`src/rtl/jtdsp16_sio_fifo_if.sv`:
```
// jtdsp16_sio_fifo_if: CPU register bus plus serial pin group of the DSP16 SIO block.
// Latency: none, this is a bundle of wires.
// Backpressure: none; obe/ovf tell the CPU whether an sdx write was queued or dropped.
// Modports: master = CPU / pin driver side, slave = the SIO block.
interface jtdsp16_sio_fifo_if;
  logic [15:0] wr_data;
  logic        wr;
  logic        rd;
  logic [2:0]  r_field;
  logic [15:0] r_sio;
  logic        ovf;
  logic        ock;
  logic        sio_do;
  logic        sadd;
  logic        old;
  logic        ose;
  logic        obe;
  logic        ick;
  logic        ild;
  logic        sio_di;
  logic        ibf;

  modport master (
    output wr_data, wr, rd, r_field, ick, ild, sio_di,
    input  r_sio, ovf, ock, sio_do, sadd, old, ose, obe, ibf
  );

  modport slave (
    input  wr_data, wr, rd, r_field, ick, ild, sio_di,
    output r_sio, ovf, ock, sio_do, sadd, old, ose, obe, ibf
  );
endinterface

```
`src/rtl/jtdsp16_sio_fifo.sv`:
```
// jtdsp16_sio_fifo: DSP16 serial I/O with a DEPTH-word output FIFO and an optional input shifter.
// Latency: an sdx word pops one cen cycle after it is written to an idle block; old falls CLKDIV/2 cen cycles later.
// Backpressure: obe=0 when the FIFO is full; further sdx writes are dropped and set the sticky ovf.
// Ports: clk, rst (sync, active high), cen (clock enable), bus (jtdsp16_sio_fifo_if.slave).
// Optional feature: define JTDSP16_SIO_INPUT_EN to build the serial input path (ick/ild/sio_di -> ibuf/ibf).
module jtdsp16_sio_fifo #(
  parameter int CLKDIV = 12,
  parameter int DEPTH  = 4
) (
  input  logic              clk,
  input  logic              rst,
  input  logic              cen,
  jtdsp16_sio_fifo_if.slave bus
);
  localparam int AW = $clog2(DEPTH);
  localparam int DW = $clog2(CLKDIV);
  localparam logic [AW:0]   FULL_CNT = (AW+1)'(DEPTH);
  localparam logic [DW-1:0] DIV_LAST = DW'(CLKDIV - 1);
  localparam logic [DW-1:0] DIV_PRE  = DW'(CLKDIV/2 - 1);
  localparam logic [DW-1:0] DIV_HALF = DW'(CLKDIV/2);

  typedef enum logic {IDLE, SHIFT} state_t;
  state_t state, state_nx;

  logic [9:0]    sioc;
  logic [7:0]    srta;
  logic          ovf_q;
  logic [23:0]   mem [DEPTH];
  logic [AW-1:0] rd_ptr, wr_ptr;
  logic [AW:0]   count;
  logic [DW-1:0] div;
  logic [4:0]    bitcnt;
  logic [15:0]   sr;
  logic [7:0]    sa;
  logic          wl8, msb, first, old_q;
  logic          wr_sioc, wr_srta, wr_sdx;
  logic          full, empty, push, pop, drop, rise, done;
  logic [23:0]   head;
  logic [15:0]   ibuf_rd;

  assign wr_sioc = cen & bus.wr & (bus.r_field == 3'd0);
  assign wr_srta = cen & bus.wr & (bus.r_field == 3'd1);
  assign wr_sdx  = cen & bus.wr & (bus.r_field == 3'd2);
  assign full    = (count == FULL_CNT);
  assign empty   = (count == '0);
  // A pop in the same cycle frees the slot, so a full FIFO still accepts.
  assign push    = wr_sdx & (~full | pop);
  assign drop    = wr_sdx & full & ~pop;
  assign head    = mem[rd_ptr];

  always_comb begin
    state_nx = state;
    pop      = 1'b0;
    rise     = 1'b0;
    done     = 1'b0;
    if (cen) begin
      case (state)
        IDLE: begin
          if (!empty) begin
            pop      = 1'b1;
            state_nx = SHIFT;
          end
        end
        SHIFT: begin
          if (bitcnt == 5'd0) begin
            // Word finished: chain the next one with no gap, or go idle.
            done = 1'b1;
            if (!empty) pop = 1'b1;
            else        state_nx = IDLE;
          end else if (div == DIV_PRE) begin
            rise = 1'b1;  // ock goes high on this edge
          end
        end
        default: state_nx = IDLE;
      endcase
    end
  end

  always_ff @(posedge clk) begin
    if (rst) state <= IDLE;
    else     state <= state_nx;
  end

  always_ff @(posedge clk) begin
    if (push) mem[wr_ptr] <= {bus.wr_data, srta};
  end

  always_ff @(posedge clk) begin
    if (rst) begin
      sioc   <= '0;
      srta   <= '0;
      ovf_q  <= 1'b0;
      rd_ptr <= '0;
      wr_ptr <= '0;
      count  <= '0;
      div    <= '0;
      bitcnt <= '0;
      sr     <= '0;
      sa     <= '0;
      wl8    <= 1'b0;
      msb    <= 1'b0;
      first  <= 1'b0;
      old_q  <= 1'b1;
    end else begin
      if (wr_sioc) begin
        sioc  <= bus.wr_data[9:0];
        ovf_q <= 1'b0;
      end
      if (wr_srta) srta  <= bus.wr_data[7:0];
      if (drop)    ovf_q <= 1'b1;
      if (push)    wr_ptr <= wr_ptr + 1'b1;
      if (pop)     rd_ptr <= rd_ptr + 1'b1;
      if (push && !pop)      count <= count + 1'b1;
      else if (pop && !push) count <= count - 1'b1;

      if (cen) begin
        if (pop || state_nx == IDLE) div <= '0;
        else if (div == DIV_LAST)    div <= '0;
        else                         div <= div + 1'b1;

        if (pop) begin
          // Word length and order are latched here so sioc writes mid-word are harmless.
          sr     <= sioc[1] ? {8'd0, head[15:8]} : head[23:8];
          sa     <= head[7:0];
          bitcnt <= sioc[1] ? 5'd8 : 5'd16;
          wl8    <= sioc[1];
          msb    <= sioc[6];
          first  <= 1'b1;
        end else if (rise) begin
          if (first) begin
            // Load edge: old falls, data does not move.
            first <= 1'b0;
            old_q <= 1'b0;
          end else begin
            if (msb) begin
              sr <= {sr[14:0], 1'b0};
              sa <= {sa[6:0], 1'b0};
            end else begin
              sr <= {1'b0, sr[15:1]};
              sa <= {1'b0, sa[7:1]};
            end
            bitcnt <= bitcnt - 1'b1;
          end
        end else if (done) begin
          old_q <= 1'b1;
        end
      end
    end
  end

  assign bus.ock    = (state == SHIFT) && (div >= DIV_HALF);
  assign bus.sio_do = (state == SHIFT) && (msb ? (wl8 ? sr[7] : sr[15]) : sr[0]);
  assign bus.sadd   = (state == SHIFT) && (msb ? sa[7] : sa[0]);
  assign bus.old    = old_q;
  assign bus.ose    = (state == IDLE) && empty;
  assign bus.obe    = ~full;
  assign bus.ovf    = ovf_q;

`ifdef JTDSP16_SIO_INPUT_EN
  logic        ick_d, irise, xfer, rd_sdx;
  logic [15:0] isr, isr_nx, ibuf;
  logic [4:0]  icnt;
  logic        ibf_q;

  always_comb begin
    rd_sdx = cen & bus.rd & (bus.r_field == 3'd2);
    irise  = cen & bus.ick & ~ick_d & ~bus.ild;
    isr_nx = sioc[6] ? {isr[14:0], bus.sio_di} : {bus.sio_di, isr[15:1]};
    xfer   = irise && (icnt == (sioc[1] ? 5'd7 : 5'd15));
  end

  always_ff @(posedge clk) begin
    if (rst) begin
      ick_d <= 1'b0;
      isr   <= '0;
      icnt  <= '0;
      ibuf  <= '0;
      ibf_q <= 1'b0;
    end else if (cen) begin
      ick_d <= bus.ick;
      // ild high re-aligns the input word boundary.
      if (bus.ild) icnt <= '0;
      else if (irise) begin
        isr  <= isr_nx;
        icnt <= xfer ? 5'd0 : icnt + 1'b1;
      end
      if (rd_sdx) ibf_q <= 1'b0;
      // An arriving word wins over a read in the same cycle.
      if (xfer) begin
        ibf_q <= 1'b1;
        if (!sioc[1])    ibuf <= isr_nx;
        else if (sioc[6]) ibuf <= {8'd0, isr_nx[7:0]};
        else             ibuf <= {8'd0, isr_nx[15:8]};
      end
    end
  end

  assign bus.ibf = ibf_q;
  assign ibuf_rd = ibuf;
`else
  logic unused_in;
  assign unused_in = ^{bus.ick, bus.ild, bus.sio_di, bus.rd};
  assign bus.ibf   = 1'b0;
  assign ibuf_rd   = '0;
`endif

  always_comb begin
    bus.r_sio = '0;
    case (bus.r_field)
      3'd0:    bus.r_sio = {6'd0, sioc};
      3'd1:    bus.r_sio = {8'd0, srta};
      3'd2:    bus.r_sio = ibuf_rd;
      default: bus.r_sio = '0;
    endcase
  end
endmodule

```
`src/flat_wrapper.sv`:
```
// flat-port wrapper written by rule: the top's interface ports become plain ports
module jtdsp16_sio_fifo_flat 
#(
  parameter int CLKDIV = 12,
  parameter int DEPTH  = 4
)
  (clk, rst, cen, bus_wr_data, bus_wr, bus_rd, bus_r_field, bus_ick, bus_ild, bus_sio_di, bus_r_sio, bus_ovf, bus_ock, bus_sio_do, bus_sadd, bus_old, bus_ose, bus_obe, bus_ibf);
  jtdsp16_sio_fifo_if bus_i ();
  input  logic clk;
  input  logic rst;
  input  logic cen;
  input wire logic [$bits(bus_i.wr_data)-1:0] bus_wr_data;
  input wire logic [$bits(bus_i.wr)-1:0] bus_wr;
  input wire logic [$bits(bus_i.rd)-1:0] bus_rd;
  input wire logic [$bits(bus_i.r_field)-1:0] bus_r_field;
  input wire logic [$bits(bus_i.ick)-1:0] bus_ick;
  input wire logic [$bits(bus_i.ild)-1:0] bus_ild;
  input wire logic [$bits(bus_i.sio_di)-1:0] bus_sio_di;
  output wire logic [$bits(bus_i.r_sio)-1:0] bus_r_sio;
  output wire logic [$bits(bus_i.ovf)-1:0] bus_ovf;
  output wire logic [$bits(bus_i.ock)-1:0] bus_ock;
  output wire logic [$bits(bus_i.sio_do)-1:0] bus_sio_do;
  output wire logic [$bits(bus_i.sadd)-1:0] bus_sadd;
  output wire logic [$bits(bus_i.old)-1:0] bus_old;
  output wire logic [$bits(bus_i.ose)-1:0] bus_ose;
  output wire logic [$bits(bus_i.obe)-1:0] bus_obe;
  output wire logic [$bits(bus_i.ibf)-1:0] bus_ibf;
  assign bus_i.wr_data = bus_wr_data;
  assign bus_i.wr = bus_wr;
  assign bus_i.rd = bus_rd;
  assign bus_i.r_field = bus_r_field;
  assign bus_i.ick = bus_ick;
  assign bus_i.ild = bus_ild;
  assign bus_i.sio_di = bus_sio_di;
  assign bus_r_sio = bus_i.r_sio;
  assign bus_ovf = bus_i.ovf;
  assign bus_ock = bus_i.ock;
  assign bus_sio_do = bus_i.sio_do;
  assign bus_sadd = bus_i.sadd;
  assign bus_old = bus_i.old;
  assign bus_ose = bus_i.ose;
  assign bus_obe = bus_i.obe;
  assign bus_ibf = bus_i.ibf;
  jtdsp16_sio_fifo #(.CLKDIV(CLKDIV), .DEPTH(DEPTH)) u_core (.clk(clk), .rst(rst), .cen(cen), .bus(bus_i));
endmodule
```
`config.mk`:
```
export PLATFORM = ihp-sg13g2
export DESIGN_NAME = jtdsp16_sio_fifo_flat
export DESIGN_NICKNAME = d
export VERILOG_FILES = /design/src/rtl/jtdsp16_sio_fifo_if.sv /design/src/rtl/jtdsp16_sio_fifo.sv /design/src/flat_wrapper.sv
export SDC_FILE = /design/constraint.sdc
export NUM_CORES = 1
export LEC_CHECK = 0
export ABC_AREA = 1
export BUFFER_PORTS_ARGS = -buffer_cell sg13g2_buf_2
export CAP_MARGIN = 25
export CORE_ASPECT_RATIO = 0.5
export CORE_MARGIN = 17
export CORE_UTILIZATION = 40
export DETAILED_ROUTE_END_ITERATION = 12
export HOLD_SLACK_MARGIN = 0.1
export PLACE_DENSITY = 0.59
export SYNTH_ARGS = -nofsm -noshare
export SYNTH_HDL_FRONTEND = slang
export SYNTH_SLANG_ARGS = --single-unit
```
`constraint.sdc`:
```
create_clock -name clk -period 2.7 [get_ports clk]
set_input_delay 0.135 -clock clk [delete_from_list [all_inputs] [get_ports clk]]
set_output_delay 0.135 -clock clk [all_outputs]
set_load 0.03 [all_outputs]
```
---- Yosys cells after proc, flatten, opt, wreduce, memory -nomap -nowiden ----
Memories as Yosys holds them, arrays and structs flattened. A register that Yosys moved wholly into a read port is not among the register bits.
Index checks and enable logic that the tools add are counted.
cells by class
  add/subtract/negate cells ............... 6
  $mul .................................... 0
  divide/modulo/power cells ............... 0
  magnitude comparators ................... 1
  eq/ne operators ......................... 7
  shift operators ......................... 0
  muxes and demuxes ....................... 46
  bitwise operators ....................... 12
  reduce and logical (&&, ||, !) cells .... 20
operator list
  operator                                             number
  two-way mux 16 bit                                   5
  two-way mux 8 bit                                    4
  two-way mux 1 bit                                    24
  two-way mux 5 bit                                    4
  case mux 10 bit (2 select lines)                     1
  two-way mux 4 bit                                    2
  nonzero test 2 bit                                   4
  AND 1 bit                                            7
  logical AND 1 bit                                    6
  logical NOT 3 bit                                    2
  two-way mux 3 bit                                    2
  logical NOT 5 bit                                    1
  subtractor 5 x 1 -> 5 bit, second input constant     1
  adder 2 x 1 -> 2 bit, second input constant          2
  adder 4 x 1 -> 4 bit, second input constant          1
  == test 4 x 3 -> 1 bit, second input constant        1
  == test 4 bit, second input constant                 1
  >= comparator 4 x 3 -> 1 bit, second input constant  1
  two-way mux 2 bit                                    2
  inverter 1 bit                                       4
  case mux 1 bit (2 select lines)                      2
  AND reduction 2 bit                                  2
  AND reduction 4 bit                                  1
  adder 3 x 1 -> 3 bit, second input constant          1
  other kinds (10)                                     11
storage, ports and cells
  register bits ........................... 64
  latch bits .............................. 0
  memory bits (writable) .................. 96
  bits in read-only memories .............. 0
  bits of input ports ..................... 27
  output and inout port bits .............. 24
  word-level logic and storage cells ...... 108
  memories ................................ 1
memory list
  memory      depth  bits a word  read ports  clocked after Yosys merged registers in  wr ports  line                    RTL
  u_core.mem  4      24           1           1                                        1         jtdsp16_sio_fifo.sv:28  logic [23:0] mem [DEPTH];

---- Logic depth before layout (Yosys ltp) ----
Gate-level depths: netlist (run 1).
  word-level depth ........................ 11
  gate-level depth with buffers ........... 12
  depth with buffers taken out ............ 10

---- Worst setup path after synthesis (run 1) ----
No wires, ideal clock.
  path type ............................... register -> register
  from .................................... register u_core.count[0]
  to ...................................... memory u_core.mem[0][4]
  library setup time ...................... 0.123 ns
  arrival ................................. 1.177 ns
  data required time ...................... 2.577 ns
  setup slack ............................. 1.400 ns
  stages on the path, launching flop included .. 11
  buffers on the path ..................... 3
  clock period less this slack ............ 1.300 ns
  cell sequence ........................... dfrbpq_1 > nor2_1 > nand2_1 > nand2b_1 > nand2_2 > inv_1 > nand3_1 > buf_1 > buf_4 > buf_4 > o21ai_1
between the ends
  elaborated cells between the ends (all ways) .. 11
  classes of those cells .................. eq/ne: 1; mux: 6; bitwise: 3; reduce/logical: 1
RTL lines
  what                                     line                     RTL
  start, declared                          jtdsp16_sio_fifo.sv:30   logic [AW:0] count;
  start signal, assigned                   jtdsp16_sio_fifo.sv:113  if (push && !pop) count <= count + 1'b1;
  start signal, assigned                   jtdsp16_sio_fifo.sv:114  else if (pop && !push) count <= count - 1'b1;
  == test 3 bit                            jtdsp16_sio_fifo.sv:44   assign full = (count == FULL_CNT);
  inverter 1 bit                           n/a
  named net bus_obe                        flat_wrapper.sv:26       output wire logic [$bits(bus_i.obe)-1:0] bus_obe;
  bitwise OR 1 bit                         jtdsp16_sio_fifo.sv:47   assign push = wr_sdx & (~full | pop);
  AND 1 bit                                jtdsp16_sio_fifo.sv:47
  two-way mux 1 bit                        jtdsp16_sio_fifo.sv:85   if (push) mem[wr_ptr] <= {bus.wr_data, srta};
  two-way mux 1 bit (implied by the code)  jtdsp16_sio_fifo.sv:85
  end, declared                            jtdsp16_sio_fifo.sv:28
The timed path passes the listed nets, and every way through them passes these cells.

---- Worst setup path after layout (run 1) ----
  from .................................... register u_core.bitcnt[0]
  to ...................................... register u_core.sr[13]
between the ends
  cells in the longest elaborated chain, start to end .. 6
  elaborated cells between the ends (all ways) .. 11
  classes of those cells .................. eq/ne: 1; mux: 7; reduce/logical: 3
RTL lines
  what                                                                         line                     RTL
  start, declared                                                              jtdsp16_sio_fifo.sv:32   logic [4:0] bitcnt;
  start signal, assigned                                                       jtdsp16_sio_fifo.sv:125  bitcnt <= sioc[1] ? 5'd8 : 5'd16;
  start signal, assigned                                                       jtdsp16_sio_fifo.sv:142  bitcnt <= bitcnt - 1'b1;
  logical NOT 5 bit *                                                          jtdsp16_sio_fifo.sv:65   if (bitcnt == 5'd0) begin
  two-way mux 1 bit                                                            jtdsp16_sio_fifo.sv:65
  case mux 1 bit (2 select lines) / two-way mux 1 bit (equally long branches)  jtdsp16_sio_fifo.sv:57   case (state)
  two-way mux 1 bit                                                            jtdsp16_sio_fifo.sv:56   if (cen) begin
  != test 2 bit (no line) / nonzero test 2 bit (equally long branches)         n/a
  AND reduction 3 bit (no line)                                                n/a
  end signal, assigned                                                         jtdsp16_sio_fifo.sv:123  sr <= sioc[1] ? {8'd0, head[15:8]} : head[23:8];
  end signal, assigned                                                         jtdsp16_sio_fifo.sv:136  sr <= {sr[14:0], 1'b0};
  end signal, assigned                                                         jtdsp16_sio_fifo.sv:139  sr <= {1'b0, sr[15:1]};
  end, declared                                                                jtdsp16_sio_fifo.sv:33   logic [15:0] sr;
Every way passes the cells marked *; elsewhere a longest branch is shown, timed or not.
A chain may end at the register's enable or synchronous reset.

==> impl_metrics.tcl, run 1 <==
set metrics [dict create \
    status "finished, violations left" \
    violations "fanout limit" \
    port-buffer-count 39 \
    critPathLaunch "u_core.bitcnt[0]$_SDFFE_PP0P_" \
    power_leakage_nw 1120 \
    synth.area.top_cells "dfrbpq_1 55%, o21ai_1 13%, a21oi_1 8.3%, nand2_1 7.8%, inv_1 3.4%" \
    cts_htree_levels 5 \
    cts_setup_buffers 0 \
    power_density_nw_per_um2 443 \
    critPathCaptureType "register" \
    dpl.cell_count 1160 \
    startpoint_type "register" \
    track_usage_pct 7.27 \
    clock_tree.buffer_depth 3 \
    setup_viol 0 \
    wl_metal2_mm 13.6 \
    cts_tree "done" \
    multi_input_area_um2 5280 \
    p_sw_mw 1.93 \
    synth_comb_area_leader "compound AO/OA/AOI/OAI gates" \
    vias 6610 \
    path_max_fanout 8 \
    clock_power_share_pct 32.5 \
    synth-seq-cells 162 \
    fin_nets 1260 \
    synth_top_area_share_pct 55.4 \
    grt_max_degree 17 \
    detailedRoute.firstPassIterationCount 4 \
    synth-xor-area-share_pct 0.101 \
    stdcell_count 1233 \
    rows 34 \
    cp.arrival_ns 2.17 \
    clk_pin_slew_worst_paths_ns 0.03 \
    wl_metal3_mm 13.5 \
    yosys-top-cells-count "210 x o21ai_1, 162 x dfrbpq_1, 154 x nand2_1" \
    fp.coreArea_um2 34400 \
    ys.flop_type "dfrbpq_1" \
    drc 0 \
    synth_cells 935 \
    synth_compound_area_share_pct 21.9 \
    hold_class "input port to register" \
    reg2reg_from "u_core.bitcnt[0]$_SDFFE_PP0P_" \
    drt_wl_total_mm 27.4 \
    peakVddDrop_uv 4880 \
    vias_per_cell 5.36 \
    finalCritPeriodShare_pct 71.2 \
    drt-initial-drc-count 277 \
    nWellTaps 0 \
    layout_min_cycle_time_ns 1.92 \
    synthDistinctLibCells 28 \
    ys_seq_area_share_pct 55.4 \
    die_area_um2 50600 \
    layout-drive-gt1-share_pct 8.60 \
    insertedDiodeCount 0 \
    synthSimpleGateAreaFrac_pct 14.5 \
    grt_antenna_before_repair 0 \
    switching_share_pct 24.4 \
    synth_most_common_cell "o21ai_1" \
    crit_type "register to register" \
    hold_viol_final 0 \
    crit_required_ns 2.94 \
    cts_buffers 49 \
    gp_congestion 0.436 \
    highest_layer "Metal5" \
    power_frac_comb_pct 18.3 \
    min_from "bus_wr" \
    drv_slew 0 \
    ant_nets 0 \
    cts.sinks 162 \
    syn_avg_cell_area_um2 15.3 \
    seqCellArea_um2 7940 \
    initial_utilization_pct 41.7 \
    num_io_pins 51 \
    clock_latency_ns 0.37 \
    grt_pass1_vias 6955 \
    grt_pass1_wl_mm 43.6 \
    syn_to_final_growth_pct 24.3 \
    die_h_um 168 \
    fmax_mhz 520 \
    syn-cell-area_um2 14300 \
    skew_ns 0.00617 \
    rsz0062_at_grt "false" \
    relSlewSlack_pct 83.4 \
    die_width_um 302 \
    ctsRootBufferMaster "buf_8" \
    dp_hpwl_mm 20.6 \
    tns_ns 0 \
    pwr-share-seq_pct 49.2 \
    drv_fanout 1 \
    power.internal_mw 5.97 \
    wl_per_cell_um 22.2 \
    ys_warn_count 1 \
    metal4_length_um 277 \
    post_cts_resized 0 \
    n_fill_cell 2007 \
    yosysTopAreaCell "dfrbpq_1" \
    max_cap_viol_count 0 \
    muxShareOfSynthArea_pct 0.253 \
    overflow 0 \
    worst_pin_slew_ns 0.416 \
]
logic make-up after synthesis:
kind of cell	count (synthesis)
AOI/OAI and AO/OA	345
xor gates and xnor gates	1
buffers and inverters	160
DFF	162
muxes	2
other	2
and+or+nand+nor	263
stage by stage:
stage,worst slack [ns],utilization (%),hold WS [ns],power [mW],area [um2]
2_1_floorplan,1.40,-,0.234,4.89,15500
3_3_place_gp,0.832,46.4,0.276,5.30,15900
3_5_place_dp,0.786,46.4,0.279,5.32,15900
4_1_cts,0.746,51.9,0.120,7.93,17800
5_1_grt,0.544,51.9,0.154,8.28,17800
6_report,0.777,51.9,0.134,7.90,17800
final timing paths:
| kind | to | cells after the start | slack (ns) |
|---|---|---|---|
| max | u_core.sr[13]$_SDFFE_PP0P_ | 10 | 0.78 |
| min | u_core.srta[1]$_SDFFE_PP0P_ | 5 | 0.13 |
| max reg2reg | u_core.sr[13]$_SDFFE_PP0P_ | 10 | 0.78 |
| min reg2reg | u_core.mem[3][0]$_DFFE_PP_ | 2 | 0.28 |
cell type report:
| class | instances | area share (%) |
|---|---|---|
| Clock buffer | 49 | 8.44 |
| Clock inverter | 2 | 0.0611 |
| Inverter | 91 | 2.82 |
| Multi-Input combinational cell | 611 | 29.6 |
| Sequential cell | 162 | 44.5 |
| Tie cell | 169 | 6.88 |
| Timing Repair Buffer | 149 | 7.66 |
timing repair:
| action | in CTS | in global routing |
|---|---|---|
| hold endpoints to repair | 90 | 0 |
| hold buffers | 22 | 0 |
| endpoints found under the setup margin | 0 | 0 |
flip-flops by register name (all words and copies together) (netlist names), named ones only:
register        count
u_core.srta         8
u_core.sioc        10
u_core.wr_ptr       2
u_core.sr          16
u_core.bus.old      1
u_core.wl8          1
u_core.count        3
u_core.bus.ovf      1
u_core.sa           8
u_core.state        1
u_core.mem         96
u_core.bitcnt       5
u_core.msb          1
u_core.first        1
u_core.div          4
u_core.rd_ptr       2
per-layer routing:
layer / up-vias / GRT usage (%)
Metal2: 2888 / 15.9
Metal1: 3655 / -
Metal5: - / 0
Metal3: 65 / 13.3
Metal4: 2 / 0
critical path, stage by stage, from the launching register on:
cell	delay [ns]
dfrbpq_1	0.21
nor2_2	0.11
nand4_1	0.23
nand2_1	0.09
nand2_2	0.07
inv_1	0.17
nand2_1	0.19
buf_1	0.26
a21oi_1	0.29
a21oi_1	0.09
a21oi_1	0.08
power by group through the flow:
stage	combinational, mW	clock (mW)	sequential (mW)
2_1_floorplan	1.05	0	3.84
3_3_place_gp	1.39	0	3.91
3_5_place_dp	1.41	0	3.91
4_1_cts	1.44	2.60	3.89
5_1_grt	1.64	2.72	3.92
6_report	1.45	2.57	3.89
layout by cell type (no fill, tap or decap), drive strengths merged:
master	instances
a21oi	131
a221oi	1
a22oi	3
and2	1
buf	176
dfrbpq	162
dlygate4sd3	22
inv	93
mux2	2
nand2	158
nand2b	20
nand3	16
nand4	3
nor2	42
nor2b	7
nor3	11
nor4	5
o21ai	210
tiehi	162
tielo	7
xor2	1
Power figures use the tool's default switching activity.
==> inputs of run 2 (changes only) <==
--- a/config.mk
+++ b/config.mk
@@ -5,7 +5,7 @@
 export SDC_FILE = /design/constraint.sdc
 export NUM_CORES = 1
 export LEC_CHECK = 0
-export ABC_AREA = 1
+export ABC_AREA = 0
 export BUFFER_PORTS_ARGS = -buffer_cell sg13g2_buf_2
 export CAP_MARGIN = 25
 export CORE_ASPECT_RATIO = 0.5
==> constraint.sdc (replaced) <==
create_clock -name clk -period 1.9 [get_ports clk]
set_input_delay 0.095 -clock clk [delete_from_list [all_inputs] [get_ports clk]]
set_output_delay 0.095 -clock clk [all_outputs]
set_load 0.03 [all_outputs]
==> run 2 against run 1 <==
Against the previous run:
- combinational power decreased by 72%
- register-to-register slack worse by 0.57 ns
- critical endpoint is now u_core.mem[2][5]$_DFFE_PP_
- sequential power grew 24%
- non-clock buffer count decreased by 25
- critical path depth shrank 4
- synthesized cell count decreased by 28%
- core utilization shrank 2.0 points
- first-iteration DRC count is 26% lower
- the run still ends with fanout limit unresolved
==> impl_metrics.tcl, run 2 <==
set metrics [dict create \
    wl_per_cell_um 26.7 \
    worst_pin_slew_ns 0.380 \
    cts.sinks 162 \
    crit_type "register to register" \
    dp_hpwl_mm 19.0 \
    critPathCaptureType "register" \
    dpl.cell_count 887 \
    p_sw_mw 1.39 \
    synthDistinctLibCells 36 \
    power_frac_comb_pct 4.7 \
    top_register "u_core.mem" \
    stdcell_count 961 \
    initial_utilization_pct 40.8 \
    vias_per_cell 5.68 \
    drv_slew 0 \
    synth.area.top_cells "dfrbpq_1 55%, mux2_1 14%, mux4_1 6.3%, nand2_1 3.9%, a21oi_1 3.5%" \
    crit_slowest_cell "nand3b_1" \
    synth_cells 672 \
    clk_pin_slew_worst_paths_ns 0.03 \
    violations "fanout limit" \
    layout-drive-gt1-share_pct 11.3 \
    synth_most_common_cell "dfrbpq_1" \
    gp_congestion 0.456 \
    clock_tree.buffer_depth 3 \
    rsz0062_at_grt "false" \
    skew_ns 0.00840 \
    vias 5458 \
    drt-initial-drc-count 205 \
    syn-cell-area_um2 14500 \
    final_cell_mix "162 x dfrbpq_1, 162 x tiehi, 110 x mux2_1" \
    relSlewSlack_pct 84.9 \
    largest_reg_flops 96 \
    ys_seq_area_share_pct 54.8 \
    synth_top_area_share_pct 54.8 \
    hold_viol_final 0 \
    die_area_um2 51100 \
    fin_nets 988 \
    fin_ws_ns 0.211 \
    overflow 0 \
    dp_slack_ns 0.234 \
    yosys-top-cells-count "162 x dfrbpq_1, 110 x mux2_1, 77 x nand2_1" \
    syn_avg_cell_area_um2 21.5 \
    top_regs "u_core.mem: 96 flops, u_core.sr: 16 flops, u_core.sioc: 10 flops" \
    grt_pass1_wl_mm 40.6 \
    path_max_fanout 7 \
    insertedDiodeCount 0 \
    drt_wl_total_mm 25.7 \
    cts_buffers 49 \
    nWellTaps 0 \
    die_width_um 303 \
    port-buffer-count 39 \
    hold_ws_ns 0.115 \
    ys_warn_count 1 \
    crit_required_ns 2.15 \
    ys.flop_type "dfrbpq_1" \
    synth-seq-cells 162 \
    grt_pass1_vias 6026 \
    crit_top_cell "a21oi_2" \
    power.internal_mw 7.48 \
    hold_class "input port to register" \
    max_stage_delay_ns 0.38 \
    num_io_pins 51 \
    cpLargestDelayFamily "simple AND/OR/NAND/NOR gates" \
    power_density_nw_per_um2 501 \
    drc 0 \
    track_usage_pct 6.78 \
    drv_fanout 1 \
    crit_buf_inv 1 \
    peakVddDrop_uv 26100 \
    syn_to_final_growth_pct 22.4 \
    status "finished, violations left" \
    yosysTopAreaCell "dfrbpq_1" \
    max_cap_viol_count 0 \
    startpoint_type "register" \
    pwr-share-seq_pct 54.3 \
    detailedRoute.firstPassIterationCount 4 \
    finalCritPeriodShare_pct 88.9 \
    clock_power_share_pct 41.0 \
    tns_ns 0 \
    ctsRootBufferMaster "buf_8" \
    grt_antenna_before_repair 0 \
    rows 35 \
    cp.arrival_ns 1.94 \
    fmax_mhz 592 \
    cts_htree_levels 5 \
    grt_max_degree 17 \
    clock_latency_ns 0.37 \
    crit_path_cell_trace "nor4_2 -> a21oi_2 -> a21oi_2 -> nand3b_1 -> buf_1 -> mux2_1" \
    setup_viol 0 \
    post_cts_resized 0 \
    fp.coreArea_um2 35500 \
    switching_share_pct 15.7 \
    ant_nets 0 \
    cts_tree "done" \
    die_h_um 169 \
    layout_min_cycle_time_ns 1.69 \
    power_leakage_nw 1220 \
]
-- run 2: repair_timing --
action / in CTS / in global routing
setup buffers: 0 / 0
hold endpoints to repair: 94 / 0
endpoints found under the setup margin: 0 / 0
hold buffers: 23 / 0
-- run 2: power by group through the flow --
stage / clock [mW] / combinational (mW) / sequential [mW]
3_5_place_dp: 0 / 0.387 / 4.86
5_1_grt: 3.84 / 0.458 / 4.83
2_1_floorplan: 0 / 0.280 / 4.84
6_report: 3.64 / 0.413 / 4.82
3_3_place_gp: 0 / 0.382 / 4.86
4_1_cts: 3.68 / 0.416 / 4.82
-- run 2: cells by family (layout without fill, tap and decap cells) --
| logic type | after synthesis | count (layout) | synth area share, % |
|---|---|---|---|
| buf+inv | 78 | 200 | 6.03 |
| xor+xnor | 5 | 5 | 0.501 |
| other cells | 2 | 169 | 0.100 |
| mux | 134 | 134 | 20.1 |
| flops | 162 | 162 | 54.8 |
| compound gates | 116 | 116 | 8.13 |
| simple gates | 175 | 175 | 10.3 |
-- run 2: through the flow --
| stage | util, % | power (mW) | cell area, um2 |
|---|---|---|---|
| after floorplan | - | 5.12 | 15700 |
| after global placement | 44.6 | 5.24 | 15800 |
| after detailed placement | 44.6 | 5.25 | 15800 |
| after CTS | 49.9 | 8.92 | 17700 |
| after global routing | 49.9 | 9.13 | 17700 |
| final | 49.9 | 8.87 | 17700 |
-- run 2: layer usage --
metal | vias up | global-route usage, % | routed length, um
Metal5 | - | 0 | 0
Metal2 | 2451 | 15.5 | 13000
Metal1 | 2949 | - | -
Metal3 | 58 | 12.0 | 12400
Metal4 | 0 | 0 | 290
-- run 2: area by class of cell --
| class | count | area [um2] |
|---|---|---|
| fillers | 1956 | 17800 |
| inverters | 25 | 136 |
| repair buffers | 124 | 1250 |
| flip-flops and latches | 162 | 7940 |
| clock buffers | 49 | 1500 |
| multi-input cells | 430 | 5650 |
| clock inverters | 2 | 10.9 |
| tie cells | 169 | 1230 |
-- run 2: path summary, 6_finish.rpt --
kind | to | start | cells past startpoint | slack [ns]
hold / removal | u_core.wr_ptr[0]$_SDFFE_PP0P_ | bus_r_field[1] | 5 | 0.12
setup / recovery | u_core.mem[2][5]$_DFFE_PP_ | u_core.bitcnt[0]$_SDFFE_PP0P_ | 6 | 0.21
setup reg to reg | u_core.mem[2][5]$_DFFE_PP_ | u_core.bitcnt[0]$_SDFFE_PP0P_ | 6 | 0.21
hold reg to reg | u_core.sioc[8]$_SDFFE_PP0P_ | u_core.sioc[8]$_SDFFE_PP0P_ | 2 | 0.30
-- run 2: worst reg2reg max path: stages, from the launching register on --
cell and delay, ns:
dfrbpq_1 0.22, nor4_2 0.19, a21oi_2 0.17, a21oi_2 0.20, nand3b_1 0.38, buf_1 0.24, mux2_1 0.17
==> inputs of run 3 (changes only) <==
--- a/config.mk
+++ b/config.mk
@@ -14,6 +14,7 @@
 export DETAILED_ROUTE_END_ITERATION = 12
 export HOLD_SLACK_MARGIN = 0.1
 export PLACE_DENSITY = 0.59
+export SETUP_SLACK_MARGIN = 0.5
 export SYNTH_ARGS = -nofsm -noshare
 export SYNTH_HDL_FRONTEND = slang
 export SYNTH_SLANG_ARGS = --single-unit
==> run 3 against run 2 <==
Against the previous run:
- the flow still finishes with violations (fanout limit)
- register-to-register slack better by 0.33 ns
- design area up 1.1%
- global-route usage up 0.050 points
- worst setup slack better by 0.33 ns
- first-iteration DRC count down 6.8%
- fmax up 24%
- critical path depth up 2
- final cell count up 1.5%
- flip-flop and latch count unchanged
- clock power about the same
- total power about the same
- sequential power about the same
- critical path type unchanged
- critical endpoint is now u_core.mem[1][23]$_DFFE_PP_
- largest power group unchanged
- highest routed layer is now Metal5
==> impl_metrics.tcl, run 3 (synthesis results as in run 2) <==
set metrics [dict create \
    drt_wl_total_mm 26.0 \
    violations "fanout limit" \
    dpl-instance-area_um2 15800 \
    insertedDiodeCount 0 \
    grt_pass1_wl_mm 40.9 \
    top_register "u_core.mem" \
    detailedRoute.firstPassIterationCount 4 \
    hold_ws_ns 0.128 \
    top_regs "u_core.mem: 96 flops, u_core.sr: 16 flops, u_core.sioc: 10 flops" \
    multi_input_area_um2 5670 \
    dp_slack_ns 0.234 \
    cts_buffers 49 \
    initial_utilization_pct 40.8 \
    worst_pin_slew_ns 0.264 \
    die_width_um 303 \
    skew_ns 0.00792 \
    n_fill_cell 1941 \
    nWellTaps 0 \
    fin_nets 1002 \
    layout_min_cycle_time_ns 1.36 \
    clk_pin_slew_worst_paths_ns 0.03 \
    cts_htree_levels 5 \
    crit_buf_inv 3 \
    dp_hpwl_mm 19.0 \
    vias 5516 \
    wl_metal2_mm 13.2 \
    crit_type "register to register" \
    rsz0062_at_grt "true" \
    overflow 0 \
    crit_top_cell "a21oi_2" \
    setup_viol 0 \
    gp_congestion 0.456 \
    grt_antenna_before_repair 0 \
    wl_per_cell_um 26.6 \
    drt-initial-drc-count 191 \
    path_max_fanout 8 \
    hold_viol_final 0 \
    stdcell_area_um2 17900 \
    track_usage_pct 6.83 \
    rows 35 \
    num_io_pins 51 \
    vias_per_cell 5.66 \
    max_cap_viol_count 0 \
    metal4_length_um 297 \
    power_density_nw_per_um2 495 \
    layout-drive-gt1-share_pct 13.5 \
    drv_fanout 1 \
    cts.sinks 162 \
    tns_ns 0 \
    critPathCaptureType "register" \
    final_cell_mix "162 x tiehi, 158 x dfrbpq_1, 110 x mux2_1" \
    crit_path_cell_trace "nor4_2 -> a21oi_2 -> a21oi_2 -> buf_2 -> nand3_1 -> buf_4 -> buf_8 -> mux2_1" \
    relSlewSlack_pct 89.5 \
    crit_required_ns 2.15 \
    ctsRootBufferMaster "buf_8" \
    finalCritPeriodShare_pct 71.8 \
    cts_tree "done" \
    cpLargestDelayFamily "buffers and inverters" \
    fin_ws_ns 0.536 \
    die_area_um2 51100 \
    grt_max_degree 17 \
    status "finished, violations left" \
    die_h_um 169 \
    peakVddDrop_uv 26000 \
    power_leakage_nw 1210 \
    fin_util_pct 50.5 \
    startpoint_type "register" \
    drv_slew 0 \
    fmax_mhz 733 \
    wl_metal3_mm 12.4 \
    cp.arrival_ns 1.61 \
    syn_to_final_growth_pct 23.8 \
    hold_class "input port to register" \
    clock_tree.buffer_depth 3 \
    drc 0 \
    fp.coreArea_um2 35500 \
    final_common_cell "tiehi" \
    port-buffer-count 39 \
    largest_reg_flops 96 \
    max_stage_delay_ns 0.19 \
    seqCellArea_um2 7940 \
    ant_nets 0 \
    grt_pass1_vias 6065 \
    crit_slowest_cell "dfrbpq_2" \
    clock_latency_ns 0.37 \
]
-- run 3: changes by cell type in the layout (fill, tap and decap cells not counted) --
| cell | before | now |
|---|---|---|
| dfrbpq_1 | 162 | 158 |
| nor3_1 | 16 | 15 |
| buf_2 | 48 | 54 |
| buf_4 | 3 | 12 |
| nor2_2 | 1 | 2 |
| nor3_2 | 1 | 2 |
| dfrbpq_2 | 0 | 4 |
| nand2_1 | 77 | 75 |
| buf_1 | 48 | 47 |
| nor2_1 | 23 | 22 |
| nand2_2 | 0 | 2 |
-- run 3: final cells by class --
| cell class | instances | area share (%) |
|---|---|---|
| Inverter | 25 | 0.759 |
| Multi-Input combinational cell | 430 | 31.6 |
| Sequential cell | 162 | 44.3 |
| Clock inverter | 2 | 0.0608 |
| Tie cell | 169 | 6.85 |
| Clock buffer | 49 | 8.39 |
| Timing Repair Buffer | 138 | 7.97 |
-- run 3: per-stage QoR --
stage,instances,total power [mW]
floorplan,839,5.12
global placement,887,5.24
detailed placement,887,5.25
CTS,973,8.92
global route,975,9.13
finish,975,8.88
-- run 3: tightest hold or removal path: cells and delay by family --
kind / cells / cell delay (ns)
AOI/OAI and AO/OA: 1 / 0.06
buffers and inverters: 1 / 0.06
and+or+nand+nor: 2 / 0.24
-- run 3: final timing paths --
check                                     start                           to  slack [ns]  cells past startpoint
setup / recovery  u_core.bitcnt[3]$_SDFFE_PP0P_  u_core.mem[1][23]$_DFFE_PP_        0.54                      8
hold reg to reg     u_core.sioc[7]$_SDFFE_PP0P_  u_core.sioc[7]$_SDFFE_PP0P_        0.30                      2
hold / removal                   bus_r_field[1]  u_core.bus.ovf$_SDFFE_PP0P_        0.13                      4
setup reg to reg  u_core.bitcnt[3]$_SDFFE_PP0P_  u_core.mem[1][23]$_DFFE_PP_        0.54                      8
-- run 3: report_power, final --
group | internal [mW] | total [mW] | switching, mW
registers | 4.78 | 4.82 | 0.0416
clock network | 2.50 | 3.64 | 1.14
logic | 0.207 | 0.416 | 0.208
total | 7.48 | 8.88 | 1.39
-- run 3: routing by layer --
metal   share of wire (%)  track usage (%)  up-vias
Metal1                  -                -     2979
Metal2                 51             15.6     2473
Metal3                 48             12.1       62
Metal4                1.1                0        2
Metal5               0.22                0        -
-- run 3: timing repair --
item | 4_1_cts | 5_1_grt
hold buffers | 23 | 0
endpoints found under the setup margin | 110 | 105
gates cloned | 0 | 0
gates resized for setup | 1 | 25
pin swaps | 8 | 9
setup buffers | 12 | 2
hold endpoints to repair | 94 | 0
